--- src/rtl/tdm_pkg.sv ---
// Shared TDM definitions. The TX (8:1 mux) side uses the same slot numbering and defaults.
package tdm_pkg;

  typedef enum logic {
    HUNT = 1'b0,
    LOCK = 1'b1
  } tdm_state_e;

  localparam int TDM_NUM_CH = 8;
  localparam int TDM_SEL_W  = 3;

endpackage

--- src/rtl/tdm_slot_cnt.sv ---
// Mod-NUM_CH slot counter: clear wins over load-to-1, which wins over increment.
module tdm_slot_cnt #(
  parameter int NUM_CH = 8,
  parameter int SEL_W  = 3
) (
  input  logic             clk,
  input  logic             rst_n,
  input  logic             en_i,
  input  logic             load1_i,
  input  logic             clr_i,
  output logic [SEL_W-1:0] sel_o,
  output logic             last_o
);

  logic [SEL_W-1:0] sel_q, sel_d;

  always_comb begin
    sel_d = sel_q;
    if (clr_i) begin
      sel_d = '0;
    end else if (load1_i) begin
      sel_d = SEL_W'(1);
    end else if (en_i) begin
      sel_d = (sel_q == SEL_W'(NUM_CH - 1)) ? '0 : sel_q + SEL_W'(1);
    end
  end

  always_ff @(posedge clk or negedge rst_n) begin
    if (!rst_n) begin
      sel_q <= '0;
    end else begin
      sel_q <= sel_d;
    end
  end

  assign sel_o  = sel_q;
  assign last_o = (sel_q == SEL_W'(NUM_CH - 1));

endmodule

--- src/rtl/tdm_demux8_rx.sv ---
// TDM receiver: rebuilds NUM_CH slot-serial beats into one frame word with a
// single-entry valid/ready output buffer; capture never stalls on the consumer.
module tdm_demux8_rx
  import tdm_pkg::*;
#(
  parameter int NUM_CH = TDM_NUM_CH,
  parameter int SEL_W  = TDM_SEL_W,
  parameter int DATA_W = 1
) (
  input  logic                     clk,
  input  logic                     rst_n,
  input  logic [DATA_W-1:0]        din_i,
  input  logic                     din_vld_i,
  input  logic                     sync_i,
  output logic [NUM_CH*DATA_W-1:0] frame_o,
  output logic                     frame_vld_o,
  input  logic                     frame_rdy_i,
  output logic [SEL_W-1:0]         sel_o,
  output logic                     locked_o,
  output logic                     sync_err_o,
  output logic                     ovf_o
);

  localparam int FRAME_W = NUM_CH * DATA_W;

  tdm_state_e         state_q, state_d;
  logic [FRAME_W-1:0] cap_q, cap_d;
  logic [FRAME_W-1:0] frame_q, frame_d;
  logic               frame_vld_q, frame_vld_d;
  logic               done_q, done_d;
  logic               err_q, err_d;
  logic               ovf_q, ovf_d;
  logic               cnt_en, cnt_ld, cnt_clr, wr_en, last;
  logic [SEL_W-1:0]   sel, wr_slot;

  tdm_slot_cnt #(
    .NUM_CH (NUM_CH),
    .SEL_W  (SEL_W)
  ) u_slot_cnt (
    .clk     (clk),
    .rst_n   (rst_n),
    .en_i    (cnt_en),
    .load1_i (cnt_ld),
    .clr_i   (cnt_clr),
    .sel_o   (sel),
    .last_o  (last)
  );

  always_comb begin
    state_d = state_q;
    cnt_en  = 1'b0;
    cnt_ld  = 1'b0;
    cnt_clr = 1'b0;
    wr_en   = 1'b0;
    wr_slot = sel;
    err_d   = 1'b0;
    done_d  = 1'b0;
    if (din_vld_i) begin
      case (state_q)
        HUNT: begin
          if (sync_i) begin
            wr_en   = 1'b1;
            wr_slot = '0;
            cnt_ld  = 1'b1;
            state_d = LOCK;
          end
        end
        LOCK: begin
          if (sync_i) begin
            // Sync mid-frame restarts the frame here; the partial frame is simply overwritten.
            wr_en   = 1'b1;
            wr_slot = '0;
            cnt_ld  = 1'b1;
            err_d   = (sel != '0);
          end else if (sel == '0) begin
            cnt_clr = 1'b1;
            err_d   = 1'b1;
            state_d = HUNT;
          end else begin
            wr_en   = 1'b1;
            cnt_en  = 1'b1;
            done_d  = last;
          end
        end
        default: state_d = HUNT;
      endcase
    end
  end

  always_comb begin
    cap_d = cap_q;
    if (wr_en) begin
      cap_d[int'(wr_slot)*DATA_W +: DATA_W] = din_i;
    end
  end

  // done_q marks cap_q as a complete frame; the next frame's slot-0 write lands on the same
  // edge the old contents are copied out, so back-to-back frames need no extra buffer.
  always_comb begin
    frame_d     = frame_q;
    frame_vld_d = frame_vld_q;
    ovf_d       = 1'b0;
    if (frame_vld_q && frame_rdy_i) begin
      frame_vld_d = 1'b0;
    end
    if (done_q) begin
      if (frame_vld_q && !frame_rdy_i) begin
        ovf_d = 1'b1;
      end else begin
        frame_d     = cap_q;
        frame_vld_d = 1'b1;
      end
    end
  end

  always_ff @(posedge clk or negedge rst_n) begin
    if (!rst_n) begin
      state_q     <= HUNT;
      cap_q       <= '0;
      frame_q     <= '0;
      frame_vld_q <= 1'b0;
      done_q      <= 1'b0;
      err_q       <= 1'b0;
      ovf_q       <= 1'b0;
    end else begin
      state_q     <= state_d;
      cap_q       <= cap_d;
      frame_q     <= frame_d;
      frame_vld_q <= frame_vld_d;
      done_q      <= done_d;
      err_q       <= err_d;
      ovf_q       <= ovf_d;
    end
  end

  assign frame_o     = frame_q;
  assign frame_vld_o = frame_vld_q;
  assign sel_o       = sel;
  assign locked_o    = (state_q == LOCK);
  assign sync_err_o  = err_q;
  assign ovf_o       = ovf_q;

endmodule

--- config.mk ---
export PLATFORM = asap7
export DESIGN_NAME = tdm_demux8_rx
export DESIGN_NICKNAME = d
export VERILOG_FILES = /design/src/rtl/tdm_pkg.sv /design/src/rtl/tdm_slot_cnt.sv /design/src/rtl/tdm_demux8_rx.sv
export SDC_FILE = /design/constraint.sdc
export NUM_CORES = 1
export LEC_CHECK = 0
export ABC_AREA = 1
export BUFFER_PORTS_ARGS = -buffer_cell BUFx4_ASAP7_75t_R
export CORE_MARGIN = 1.2
export CORE_UTILIZATION = 45
export CORNER = BC
export CTS_BUF_LIST = BUFx8_ASAP7_75t_R
export DETAILED_ROUTE_END_ITERATION = 10
export PLACE_DENSITY = 0.66
export SYNTH_ARGS = -nofsm -noshare
export SYNTH_HDL_FRONTEND = slang
export SYNTH_SLANG_ARGS = --single-unit
export TNS_END_PERCENT = 30
--- constraint.sdc ---
# times in ps, capacitances in fF
create_clock -name clk -period 210 [get_ports clk]
set_input_delay 42 -clock clk [delete_from_list [all_inputs] [get_ports clk]]
set_output_delay 42 -clock clk [all_outputs]
set_load 0.5 [all_outputs]
# After elaboration in Yosys (flattened, before gate mapping)
# Index checks and enable logic that the tools add are counted.
word_totals:
  ff_bits: 24
  latch_bits: 0
  mem_bits_rw: 0
  romBits: 0
  inputBits: 6
  wordCells: 56
  n_memories: 0
op_classes:
  n_addsub: 1
  multipliers: 0
  n_div: 0
  n_lt_le_gt_ge: 2
  eq_ne: 1
  n_shift: 0
  mux: 34
  bitwise_logic: 2
  n_reduce_logical: 8
ops:
  columns: ["operator", "n"]
  rows:
  - ["2-to-1 mux 1 bit", 25]
  - ["2-to-1 mux 3 bit", 6]
  - ["bitwise mux 8 bit", 1]
  - ["nonzero test 3 bit", 2]
  - ["< comparator 3 x 4 -> 1 bit, second input constant", 1]
  - ["adder 3 x 1 -> 3 bit, second input constant", 1]
  - ["demux 1 bit (select 3 bit)", 1]
  - ["equality test 3 bit, second input constant", 1]
  - [">= comparator 3 x 1 -> 1 bit, second input constant", 1]
  - ["logical AND 1 bit", 3]
  - ["logical NOT 3 bit", 1]
  - ["inverter 1 bit", 2]
  - ["case mux 1 bit (2 select lines)", 1]
  - ["AND reduction 2 bit", 1]
  - ["logical NOT 1 bit", 1]

# Logic depth before layout (Yosys ltp)
# Gate-level depths: netlist of run 1.
logic_depth:
  ltp_word: 8
  ltp_mapped: 7
  mapped_depth_nobuf: 6

# Hierarchy
# A second synthesis of run 1 with hierarchy kept.
unflattened:
  hier_cells: 144
  area_unflattened_um2: 19.756
modules_own_cells:
  columns: ["mod", "instances", "cells_each", "area_per_inst_um2"]
  rows:
  - ["tdm_demux8_rx", 1, 123, 16.913]
  - ["tdm_slot_cnt", 1, 21, 2.843]

# Worst setup path before layout of run 1
# OpenSTA, ideal clock, no wires.
synth_path:
  kind: "reg-to-reg"
  startpoint: "register u_slot_cnt.sel_q[0] (netlist: u_slot_cnt.sel_o[0])"
  endpoint: "register cap_q[4]"
  setup_time_ps: 15.1
  t_arrival_ps: 139.0
  required_time_ps: 194.9
  path_slack_ps: 55.9
  stages_incl_launch_ff: 7
  n_path_buf: 1
  synth_period_minus_slack_ps: 154.1
  path_cell_list: "DFFASRHQNx1 > BUFx12f > INVx11 > NOR2x2 > AOI21x1 > AOI21x1 > NOR2x1"
synth_between:
  elab_chain_len: 7
  word_cells_on_any_way: 13
synth_lines:
  columns: ["item", "line", "text"]
  rows:
  - ["start: declaration", "tdm_slot_cnt.sv:15", "logic [SEL_W-1:0] sel_q, sel_d;"]
  - ["start signal: assignment", "tdm_slot_cnt.sv:32", "sel_q <= sel_d;"]
  - ["2-to-1 mux 3 bit", "tdm_demux8_rx.sv:61, tdm_demux8_rx.sv:69", null]
  - ["2-to-1 mux 3 bit", "tdm_demux8_rx.sv:58", "if (din_vld_i) begin"]
  - ["< comparator 3 x 4 -> 1 bit (implied by the code) or >= comparator 3 x 1 -> 1 bit (tied branches)", "tdm_demux8_rx.sv:93", "cap_d[int'(wr_slot)*DATA_W +: DATA_W] = din_i;"]
  - ["logical AND 1 bit (implied by the code)", "tdm_demux8_rx.sv:93", null]
  - ["2-to-1 mux 1 bit (implied by the code)", "tdm_demux8_rx.sv:93", null]
  - ["demux 1 bit (select 3 bit)", "tdm_demux8_rx.sv:93", null]
  - ["bitwise mux 8 bit", "tdm_demux8_rx.sv:93", null]
  - ["end signal: assignment", "tdm_demux8_rx.sv:127", "cap_q <= cap_d;"]
  - ["end: declaration", "tdm_demux8_rx.sv:27", "logic [FRAME_W-1:0] cap_q, cap_d;"]
# Several ways; a longest one is shown, not always the timed one.
# A chain may end at the register's enable or synchronous reset.

# Final worst setup path of run 1
layout_path:
  startpoint: "register u_slot_cnt.sel_q[2] (netlist: u_slot_cnt.sel_o[2])"
  endpoint: "register cap_q[4]"
# The elaborated chain is that of the path after synthesis.

==> results of run 1 <==
## power breakdown
group / switching [mW] / internal [mW] / leakage (nW)
registers: 0.0520 / 0.251 / 2.75
clock network: 0.0539 / 0.0862 / 0.609
logic: 0.186 / 0.175 / 8.15
total: 0.292 / 0.512 / 11.5
## kinds of logic after synthesis
kind of cell | after synthesis
simple gates | 51
buf+inv | 43
compound gates | 31
flops | 24
other cells | 1
## area by class of cell
cell class	count	area, um2
tap	48	1.400
sequential	24	9.098
multi-input combinational	82	8.835
tie	24	1.050
clock buffer	4	0.6998
inverter	35	1.750
fill	233	18.69
timing repair buffer	22	2.216
## metrics by stage
step | util | instance area, um2
after global placement | 0.5567 | 24.35
after CTS | 0.5727 | 25.05
after global routing | 0.5727 | 25.05
after detailed placement | 0.5567 | 24.35
after floorplan | - | 21.83
final | 0.5727 | 25.05
## cells in the mapped netlist, drive strengths merged
library cell	instances	area [um2]
INV	35	1.750
DFFASRHQN	24	9.098
NOR2	17	1.545
AO21	15	1.312
NAND2	14	1.341
NAND3	10	1.604
AOI21	8	0.9331
BUF	8	1.094
OAI21	7	0.8165
AND3	5	0.4374
NOR3	4	0.6415
OA21	1	0.1021
OR4	1	0.1021
TIEHI	1	0.04374
## critical path: stages, from the launching register on
cell and delay [ps]:
DFFASRHQNx1 70, NAND2x2 24, NOR2x2 11, AOI21x1 36, AOI21x1 17, NOR2x1 10
## state kept, by name, indices dropped and copies added (netlist names)
name	count
cap_q	8
frame_vld_o	1
u_slot_cnt.sel_o	3
ovf_o	1
frame_o	8
locked_o	1
done_q	1
sync_err_o	1
## per-layer routing
metal,vias to the layer above,track usage
M7,-,0
M2,671,0.1020
M4,10,0.01748
M6,0,0
M3,44,0.09793
M1,515,-
M5,0,0.01718
## cells in the final DEF (no fill, tap or decap)
| master | count |
|---|---|
| INVx1 | 30 |
| DFFASRHQNx1 | 24 |
| TIEHIx1 | 24 |
| BUFx4 | 20 |
| NOR2x1 | 16 |
| AO21x1 | 15 |
| NAND2x1 | 12 |
| NAND3x1 | 10 |
| AOI21x1 | 8 |
| OAI21x1 | 7 |
| AND3x1 | 5 |
| NOR3x1 | 4 |
| BUFx8 | 4 |
| INVx2 | 3 |
| NAND2x2 | 2 |
| BUFx3 | 2 |
| INVx11 | 1 |
| INVx3 | 1 |
| NOR2x2 | 1 |
| OR4x1 | 1 |
| OA21x2 | 1 |
## path summary, 6_finish.rpt
check / end / slack (ps) / depth (start not counted)
setup / recovery: cap_q[4] / 27 / 5
hold / removal: frame_o[5] / 15 / 1
setup reg to reg: cap_q[4] / 27 / 5
hold reg to reg: cap_q[1] / 46 / 3
max in group asynchronous: done_q / 185 / 1
min in group clk: ovf_o / 27 / 3
==> key figures, run 1 <==
Status
  – Status: finished clean

Finish
  – ANT cells: 0
  – Synth-to-layout area growth: 20.31%
  – Fraction of layout cells with a size suffix above 1: 0.1832
  – Non-Filler Instances: 239
  – Nets: roughly 200

Detailed routing
  – DRC: 0
  – Routed len/inst: approximately 1.3 um
  – M4 WL post-DR: approximately 23 um
  – M2 WL: 125 um
  – DR vias: 1240
  – DR vias/cell: 5.188
  – DR iter-0 viols: 42
  – Top Metal Used: M5
  – Drt pass-1 iters: 4
  – M3 WL: 154 um
  – Antenna viol nets, final: 0
  – Total Routed Length: between 300 and 400 um

Clocking
  – Post-CTS setup buffer count: 0
  – TritonCTS buffer count: 3
  – Worst-skew pair later-pin latency: between 30 and 40 ps
  – Clk buf depth: 2
  – TritonCTS clock tree: built
  – Clk sinks: 24
  – Post-cts resize count: 0
  – Root Driver: BUFx8
  – Post-CTS Hold Buffers: 0
  – Clock slew at reported path FFs: roughly 13 ps
  – H-tree depth: 1

Critical path
  – Crit path from: u_slot_cnt.sel_o[2]
  – Crit Path Category: reg -> reg
  – Setup crit end kind: register
  – Worst R2R Start: u_slot_cnt.sel_o[2]
  – Critical path required time: 232 ps
  – Critical path peak fanout: 8
  – Startpoint Class: register
  – CP arrival: ~200 ps

Global route
  – Largest net degree at the start of global routing: 25
  – Total global-route track usage: 0.04834
  – Vias in the first global route: 1172
  – First-pass GRT wire length: ~540 um
  – Grt ovf: 0

Logic synthesis
  – Mapped Cells: 150
  – Xor and xnor area share after synthesis: 0
  – Post-synthesis adder-cell area fraction: 0
  – Post-Syn Area per Cell: approximately 0.14 um2
  – Largest family of logic cells by synthesized area: simple AND/OR/NAND/NOR gates
  – Simple-gate share of the synthesized area: 0.2724
  – Yosys warning total: 1
  – Mapped cell area: 20.82 um2
  – Compound-cell area share of the yosys netlist: 0.1520
  – #FFs+latches synth: 24
  – Sequential cell area fraction in the yosys report: 0.4370
  – Post-synth cell types: 22

Timing
  – Max Clock Freq: 5451 MHz
  – Final min period: approximately 180 ps
  – Clock skew: between 1.5 and 2 ps
  – Final Hold Viols: 0
  – Setup_tns: 0 ps
  – Setup violations, final: 0
  – RSZ-0062 raised after global routing: false
  – Fin crit share: 0.8736
  – Slew HR: 0.7668
  – Slew Viols, Final: 0
  – Hold WS: between 15 and 20 ps
  – Final worst slack: 26.54 ps
  – Tightest Pin Transition: between 70 and 80 ps

Floorplanning
  – Core Box Area: approximately 44 um2
  – Chip Width: about 9.2 um
  – Starting density of the core: 0.4760
  – Top Ports: 21
  – Die ar.: around 85 um2
  – Die height: 9.201 um
  – Site Rows: 24

Placement
  – Port bufs: 20
  – Dpl cells: 235
  – Gp weighted congestion: 0.4813
  – Post-Place Setup Slack: 29.13 ps
  – HPWL after DPL: approximately 240 um

Worst hold path
  – Hold Crit Class: in -> async

Run
  – Max cap viols: 0

Pwr
  – Maximum vdd drop: between 0.005 and 0.006 V
  – LEAKAGE: approximately 12 nW
  – Pwr dens: roughly 32000 nW/um2
  – Total power: 0.8043 mW
(Power assumes the default switching activity.)
==> run 2: changes to the inputs <==
- ABC_AREA: 1 -> default
- PLACE_DENSITY: 0.66 -> 0.67
==> run 2 against run 1 <==
Sequential cell count stayed put. Combinational power is 52% lower. Clock skew is 0.20 ps lower. Die area is 13% lower. Sequential share of layout area is 6.2 points higher. Sequential power is 20% lower. First-iteration DRC count is 14% lower. Clock power is 12% lower. Final cell count is 16% lower. Largest cell class unchanged.
==> key figures, run 2 <==
Timing
  – RSZ-0062 raised after global routing: false (unchanged)
  – Setup_tns: 0 ps (unchanged)
  – Fin crit share: 0.8894 (was 0.8736)
  – Final Hold Viols: 0 (unchanged)
  – Setup violations, final: 0 (unchanged)
  – Tightest Pin Transition: 92.09 ps (was 74.62 ps)
  – Max Clock Freq: 5354 MHz (was 5451 MHz)
  – Final min period: 186.8 ps (was 183.5 ps)
  – Final worst slack: 23.23 ps (was 26.54 ps)
  – Slew HR: 0.7122 (was 0.7668)
  – Clock skew: 1.512 ps (was 1.711 ps)
  – Slew Viols, Final: 0 (unchanged)

Global route
  – Grt ovf: 0 (unchanged)
  – Largest net degree at the start of global routing: 25 (unchanged)
  – First-pass GRT wire length: 457 um (was 538 um)
  – Total global-route track usage: 0.04706 (was 0.04834)
  – Vias in the first global route: 1067 (was 1172)

Floorplanning
  – Site Rows: 22 (was 24)
  – Top Ports: 21 (unchanged)
  – Die height: 8.559 um (was 9.201 um)
  – Die ar.: 73.26 um2 (was 84.66 um2)
  – Starting density of the core: 0.4710 (was 0.4760)
  – Core Box Area: 36.25 um2 (was 43.74 um2)
  – Chip Width: 8.559 um (was 9.201 um)

Worst hold path
  – Hold Crit Class: in -> async (unchanged)

Detailed routing
  – DR vias: 1113 (was 1240)
  – Total Routed Length: 261 um (was 310 um)
  – DRC: 0 (unchanged)
  – DR iter-0 viols: 36 (was 42)
  – DR vias/cell: 5.537 (was 5.188)
  – Drt pass-1 iters: 2 (was 4)
  – Routed len/inst: 1.299 um (was 1.297 um)
  – Antenna viol nets, final: 0 (unchanged)

Critical path
  – Startpoint Class: register (unchanged)
  – Critical path peak fanout: 8 (unchanged)
  – Family with the most delay on the worst path: flip-flops (unchanged)
  – Critical Path Max Stage Delay: 59 ps (was 70 ps)
  – Reg2Reg Depth: 4 (was 5)
  – CP arrival: 145 ps (was 205 ps)
  – Bufs and invs on worst path: 2 (was 0)
  – Critical path required time: 168 ps (was 232 ps)
  – CP max stage cell: DFFASRHQNx1 (unchanged)
  – Crit Path Category: reg -> out (was reg -> reg)
  – CP cell instances: INVx1 -> BUFx4 (was NAND2x2 -> NOR2x2 -> AOI21x1 -> AOI21x1 -> NOR2x1)
  – Stages on worst setup path: 2 (was 5)
  – Setup crit end kind: output port (was register)

Status
  – Status: finished clean (unchanged)

Placement
  – Port bufs: 20 (unchanged)
  – Post-Place Setup Slack: 43.52 ps (was 29.13 ps)
  – HPWL after DPL: 199.1 um (was 236.9 um)
  – Gp weighted congestion: 0.4848 (was 0.4813)

Clocking
  – Clock slew at reported path FFs: 13 ps (about the same)
  – Post-CTS setup buffer count: 0 (unchanged)
  – Clk buf depth: 2 (unchanged)
  – Post-cts resize count: 0 (unchanged)
  – Root Driver: BUFx8 (unchanged)
  – TritonCTS buffer count: 3 (unchanged)
  – H-tree depth: 1 (unchanged)
  – Worst-skew pair later-pin latency: 35 ps (was 34 ps)
  – Clk sinks: 24 (unchanged)
  – TritonCTS clock tree: built (unchanged)
  – Post-CTS Hold Buffers: 0 (unchanged)

Logic synthesis
  – Post-synthesis async set-or-reset flop share: 1.000 (unchanged)
  – Mapped Cells: 115 (was 150)
  – Most frequent cell after synthesis: DFFASRHQNx1 (was INVx1)
  – Synth area leaders: DFFASRHQNx1 53%, OA21x2 10%, NAND2x1 9.7% (was DFFASRHQNx1 44%, NAND3x1 7.7%, NOR2x1 6.7%)
  – Area leader, netlist: DFFASRHQNx1 (unchanged)
  – Post-synth cell types: 23 (was 22)
  – Synth cell count leaders: 24 x DFFASRHQNx1, 19 x NAND2x1, 18 x INVx1 (was 30 x INVx1, 24 x DFFASRHQNx1, 16 x NOR2x1)
  – Post-Syn Area per Cell: 0.1485 um2 (was 0.1388 um2)
  – Main synth FF type: DFFASRHQNx1 (unchanged)
  – #FFs+latches synth: 24 (unchanged)
  – Sequential cell area fraction in the yosys report: 0.5329 (was 0.4370)
  – Synth top area share: 0.5329 (was 0.4370)
  – Yosys warning total: 1 (unchanged)
  – Mapped cell area: 17.07 um2 (was 20.82 um2)

Finish
  – Fraction of layout cells with a size suffix above 1: 0.3057 (was 0.1832)
  – Nets: 164 (was 198)
  – ANT cells: 0 (unchanged)
  – Most frequent cells in the layout: 24 x DFFASRHQNx1, 24 x TIEHIx1, 20 x BUFx4 (was 30 x INVx1, 24 x DFFASRHQNx1, 24 x TIEHIx1)
  – Synth-to-layout area growth: 25.28% (was 20.31%)

Pwr
  – Maximum vdd drop: 0.007173 V (was 0.005393 V)
  – Pwr dens: 25150 nW/um2 (was 32110 nW/um2)
  – LEAKAGE: 10.40 nW (was 11.51 nW)

Run
  – Max cap viols: 0 (unchanged)
-- run 2: where the power goes --
group          switching (mW)  total [mW]  internal [mW]
clock network          0.0552       0.123         0.0675
registers              0.0370       0.243          0.206
logic                  0.0703       0.172          0.102
-- run 2: path summary, 6_finish.rpt --
check / startpoint / end / slack [ps]
max: u_slot_cnt.sel_o[1] / sel_o[1] / 23
min: rst_n / ovf_o / 12
max reg2reg: u_slot_cnt.sel_o[0] / cap_q[3] / 41
min reg2reg: cap_q[1] / frame_o[1] / 43
max in group asynchronous: rst_n / done_q / 184
min in group clk: frame_rdy_i / frame_vld_o / 19
-- run 2: cell families (layout without fill, tap and decap cells) --
logic type	after synthesis	in the layout	share of synthesized area
compound gates	26	26	0.1563
buf+inv	25	44	0.09052
flops	24	24	0.5329
other cells	1	24	0.002562
simple gates	39	39	0.2178
-- run 2: per-stage QoR --
stage	hold slack, ps	utilization	area, um2	power [mW]	std cells
after floorplan	25.10	-	18.08	0.3744	138
after global placement	42.32	0.5736	20.79	0.4169	197
after CTS	14.64	0.5901	21.39	0.5420	201
final	12.29	0.5901	21.39	0.5379	201
after global routing	14.89	0.5901	21.39	0.5587	201
after detailed placement	42.92	0.5736	20.79	0.4189	197
-- run 2: final cells by class --
class | instances | area [um2]
Fill cell | 207 | 14.86
Tie cell | 24 | 1.050
Sequential cell | 24 | 9.098
Tap cell | 44 | 1.283
Clock buffer | 3 | 0.5249
Clock inverter | 1 | 0.07290
Timing Repair Buffer | 21 | 2.129
Multi-Input combinational cell | 65 | 6.386
Inverter | 19 | 0.8456
-- run 2: routing by layer --
layer	wire length (um)	track usage	vias up
M1	-	-	432
M6	0	0	0
M3	124	0.09026	59
M7	0	0	-
M4	22	0.01852	12
M2	100	0.09703	610
M5	13	0.02552	0
==> run 3: changes to the inputs <==
- REMOVE_ABC_BUFFERS: default -> 1
==> run 3 against run 2 <==
Core utilization rose by 0.28 points. Largest power group unchanged. Die area did not move. Critical endpoint unchanged. Register-to-register slack barely moved. Sequential share of layout area fell by 0.20 points. Sequential power barely moved. Clock-buffer cell count rose by 1. Final cell count did not move.
==> key figures, run 3 (synthesized netlist as in run 2, its figures left out) <==
Detailed routing
  – M3 WL: 128 um (was 124 um)
  – Routed len/inst: 1.323 um (was 1.299 um)
  – Antenna viol nets, final: 0 (unchanged)
  – DR iter-0 viols: 23 (was 36)
  – DR vias: 1091 (was 1113)
  – M4 WL post-DR: 16 um (was 22 um)
  – DR vias/cell: 5.428 (was 5.537)
  – DRC: 0 (unchanged)
  – Drt pass-1 iters: 2 (unchanged)
  – Total Routed Length: 266 um (was 261 um)
  – M2 WL: 111 um (was 100 um)

Run
  – Max cap viols: 0 (unchanged)

Critical path
  – Crit Path Category: reg -> out (unchanged)
  – CP cell instances: INVx1 -> BUFx4 (unchanged)
  – Startpoint Class: register (unchanged)
  – CP arrival: 144 ps (was 145 ps)
  – Critical Path Max Stage Delay: 60 ps (was 59 ps)
  – Family with the most delay on the worst path: flip-flops (unchanged)
  – Critical path required time: 168 ps (about the same)
  – Setup crit end kind: output port (unchanged)
  – Critical path peak fanout: 8 (unchanged)
  – CP max stage cell: DFFASRHQNx1 (unchanged)
  – Bufs and invs on worst path: 2 (unchanged)

Pwr
  – Maximum vdd drop: 0.007683 V (was 0.007173 V)
  – Pwr dens: 25730 nW/um2 (was 25150 nW/um2)
  – LEAKAGE: 10.50 nW (was 10.40 nW)

Global route
  – Grt ovf: 0 (unchanged)
  – Total global-route track usage: 0.04676 (was 0.04706)
  – Vias in the first global route: 1062 (was 1067)
  – Largest net degree at the start of global routing: 25 (unchanged)
  – First-pass GRT wire length: 467 um (was 457 um)

Timing
  – Slew Viols, Final: 0 (unchanged)
  – Fin crit share: 0.8843 (was 0.8894)
  – Clock skew: 1.708 ps (was 1.512 ps)
  – RSZ-0062 raised after global routing: false (unchanged)
  – Slew HR: 0.7053 (was 0.7122)
  – Setup_tns: 0 ps (unchanged)
  – Final Hold Viols: 0 (unchanged)
  – Tightest Pin Transition: 94.30 ps (was 92.09 ps)
  – Setup violations, final: 0 (unchanged)
  – Final min period: 185.7 ps (was 186.8 ps)
  – Max Clock Freq: 5385 MHz (was 5354 MHz)

Placement
  – Gp weighted congestion: 0.4799 (was 0.4848)
  – Port bufs: 20 (unchanged)
  – Placed inst area: 20.79 um2 (unchanged)
  – HPWL after DPL: 198.2 um (was 199.1 um)

Finish
  – FILL cells: 201 (was 207)
  – Seq. cell area: 9.098 um2 (unchanged)
  – Most frequent cells in the layout: 24 x DFFASRHQNx1, 24 x TIEHIx1, 20 x BUFx4 (unchanged)
  – Post-route cell area: 21.49 um2 (was 21.39 um2)
  – ANT cells: 0 (unchanged)
  – Synth-to-layout area growth: 25.88% (was 25.28%)
  – Nets: 164 (unchanged)
  – Combined area of the multi-input logic cells: 6.386 um2 (unchanged)
  – Fraction of layout cells with a size suffix above 1: 0.3057 (unchanged)

Clocking
  – Post-CTS Hold Buffers: 0 (unchanged)
  – Post-cts resize count: 0 (unchanged)
  – Clock slew at reported path FFs: 14 ps (was 13 ps)
  – Post-CTS setup buffer count: 0 (unchanged)
  – H-tree depth: 1 (unchanged)
  – Clk sinks: 24 (unchanged)
  – TritonCTS clock tree: built (unchanged)
  – Root Driver: BUFx8 (unchanged)
  – TritonCTS buffer count: 3 (unchanged)
  – Clk buf depth: 2 (unchanged)
  – Worst-skew pair later-pin latency: 34 ps (was 35 ps)

Floorplanning
  – Top Ports: 21 (unchanged)
  – Site Rows: 22 (unchanged)
  – Die height: 8.559 um (unchanged)
  – Chip Width: 8.559 um (unchanged)
  – Starting density of the core: 0.4710 (unchanged)
  – Core Box Area: 36.25 um2 (unchanged)
  – Die ar.: 73.26 um2 (unchanged)

Status
  – Status: finished clean (unchanged)

Worst hold path
  – Hold Crit Class: in -> async (unchanged)
## run 3: final cells by class
type | instances | area share
Timing Repair Buffer | 21 | 0.09905
Multi-Input combinational cell | 65 | 0.2972
Tap cell | 44 | 0.05970
Clock buffer | 4 | 0.03256
Tie cell | 24 | 0.04885
Sequential cell | 24 | 0.4233
Inverter | 19 | 0.03935
## run 3: per-stage QoR
step,hold slack [ps],setup slack (ps),utilization,total power [mW],cells
after CTS,15.13,26.03,0.5929,0.5573,201
after floorplan,25.10,43.07,-,0.3563,132
after global placement,40.50,45.27,0.5736,0.4165,197
final,13.35,24.29,0.5929,0.5531,201
after detailed placement,40.95,43.78,0.5736,0.4183,197
after global routing,14.61,20.08,0.5929,0.5734,201
## run 3: final timing paths
| check | end | cells after the start | slack [ps] | start |
|---|---|---|---|---|
| worst max register to register | cap_q[3] | 4 | 40 | u_slot_cnt.sel_o[0] |
| worst max-delay path | sel_o[1] | 2 | 24 | u_slot_cnt.sel_o[1] |
| min in group clk | frame_vld_o | 2 | 18 | frame_rdy_i |
| worst min-delay path | frame_o[5] | 1 | 13 | rst_n |
| max in group asynchronous | cap_q[2] | 1 | 184 | rst_n |
| worst min register to register | frame_o[1] | 1 | 41 | cap_q[1] |
## run 3: metal layers
| layer | up-vias | global-route usage | share of wire |
|---|---|---|---|
| M1 | 432 | - | - |
| M5 | 0 | 0.01758 | 0.041 |
| M6 | 0 | 0 | 0 |
| M3 | 41 | 0.09402 | 0.48 |
| M7 | - | 0 | 0 |
| M2 | 606 | 0.1018 | 0.42 |
| M4 | 12 | 0.01416 | 0.060 |
## run 3: report_power, final
part	switching [mW]	internal, mW	leakage (nW)
Clock	0.0522	0.0862	0.609
Sequential	0.0364	0.206	2.85
Combinational	0.0703	0.102	7.04
Total	0.159	0.394	10.5
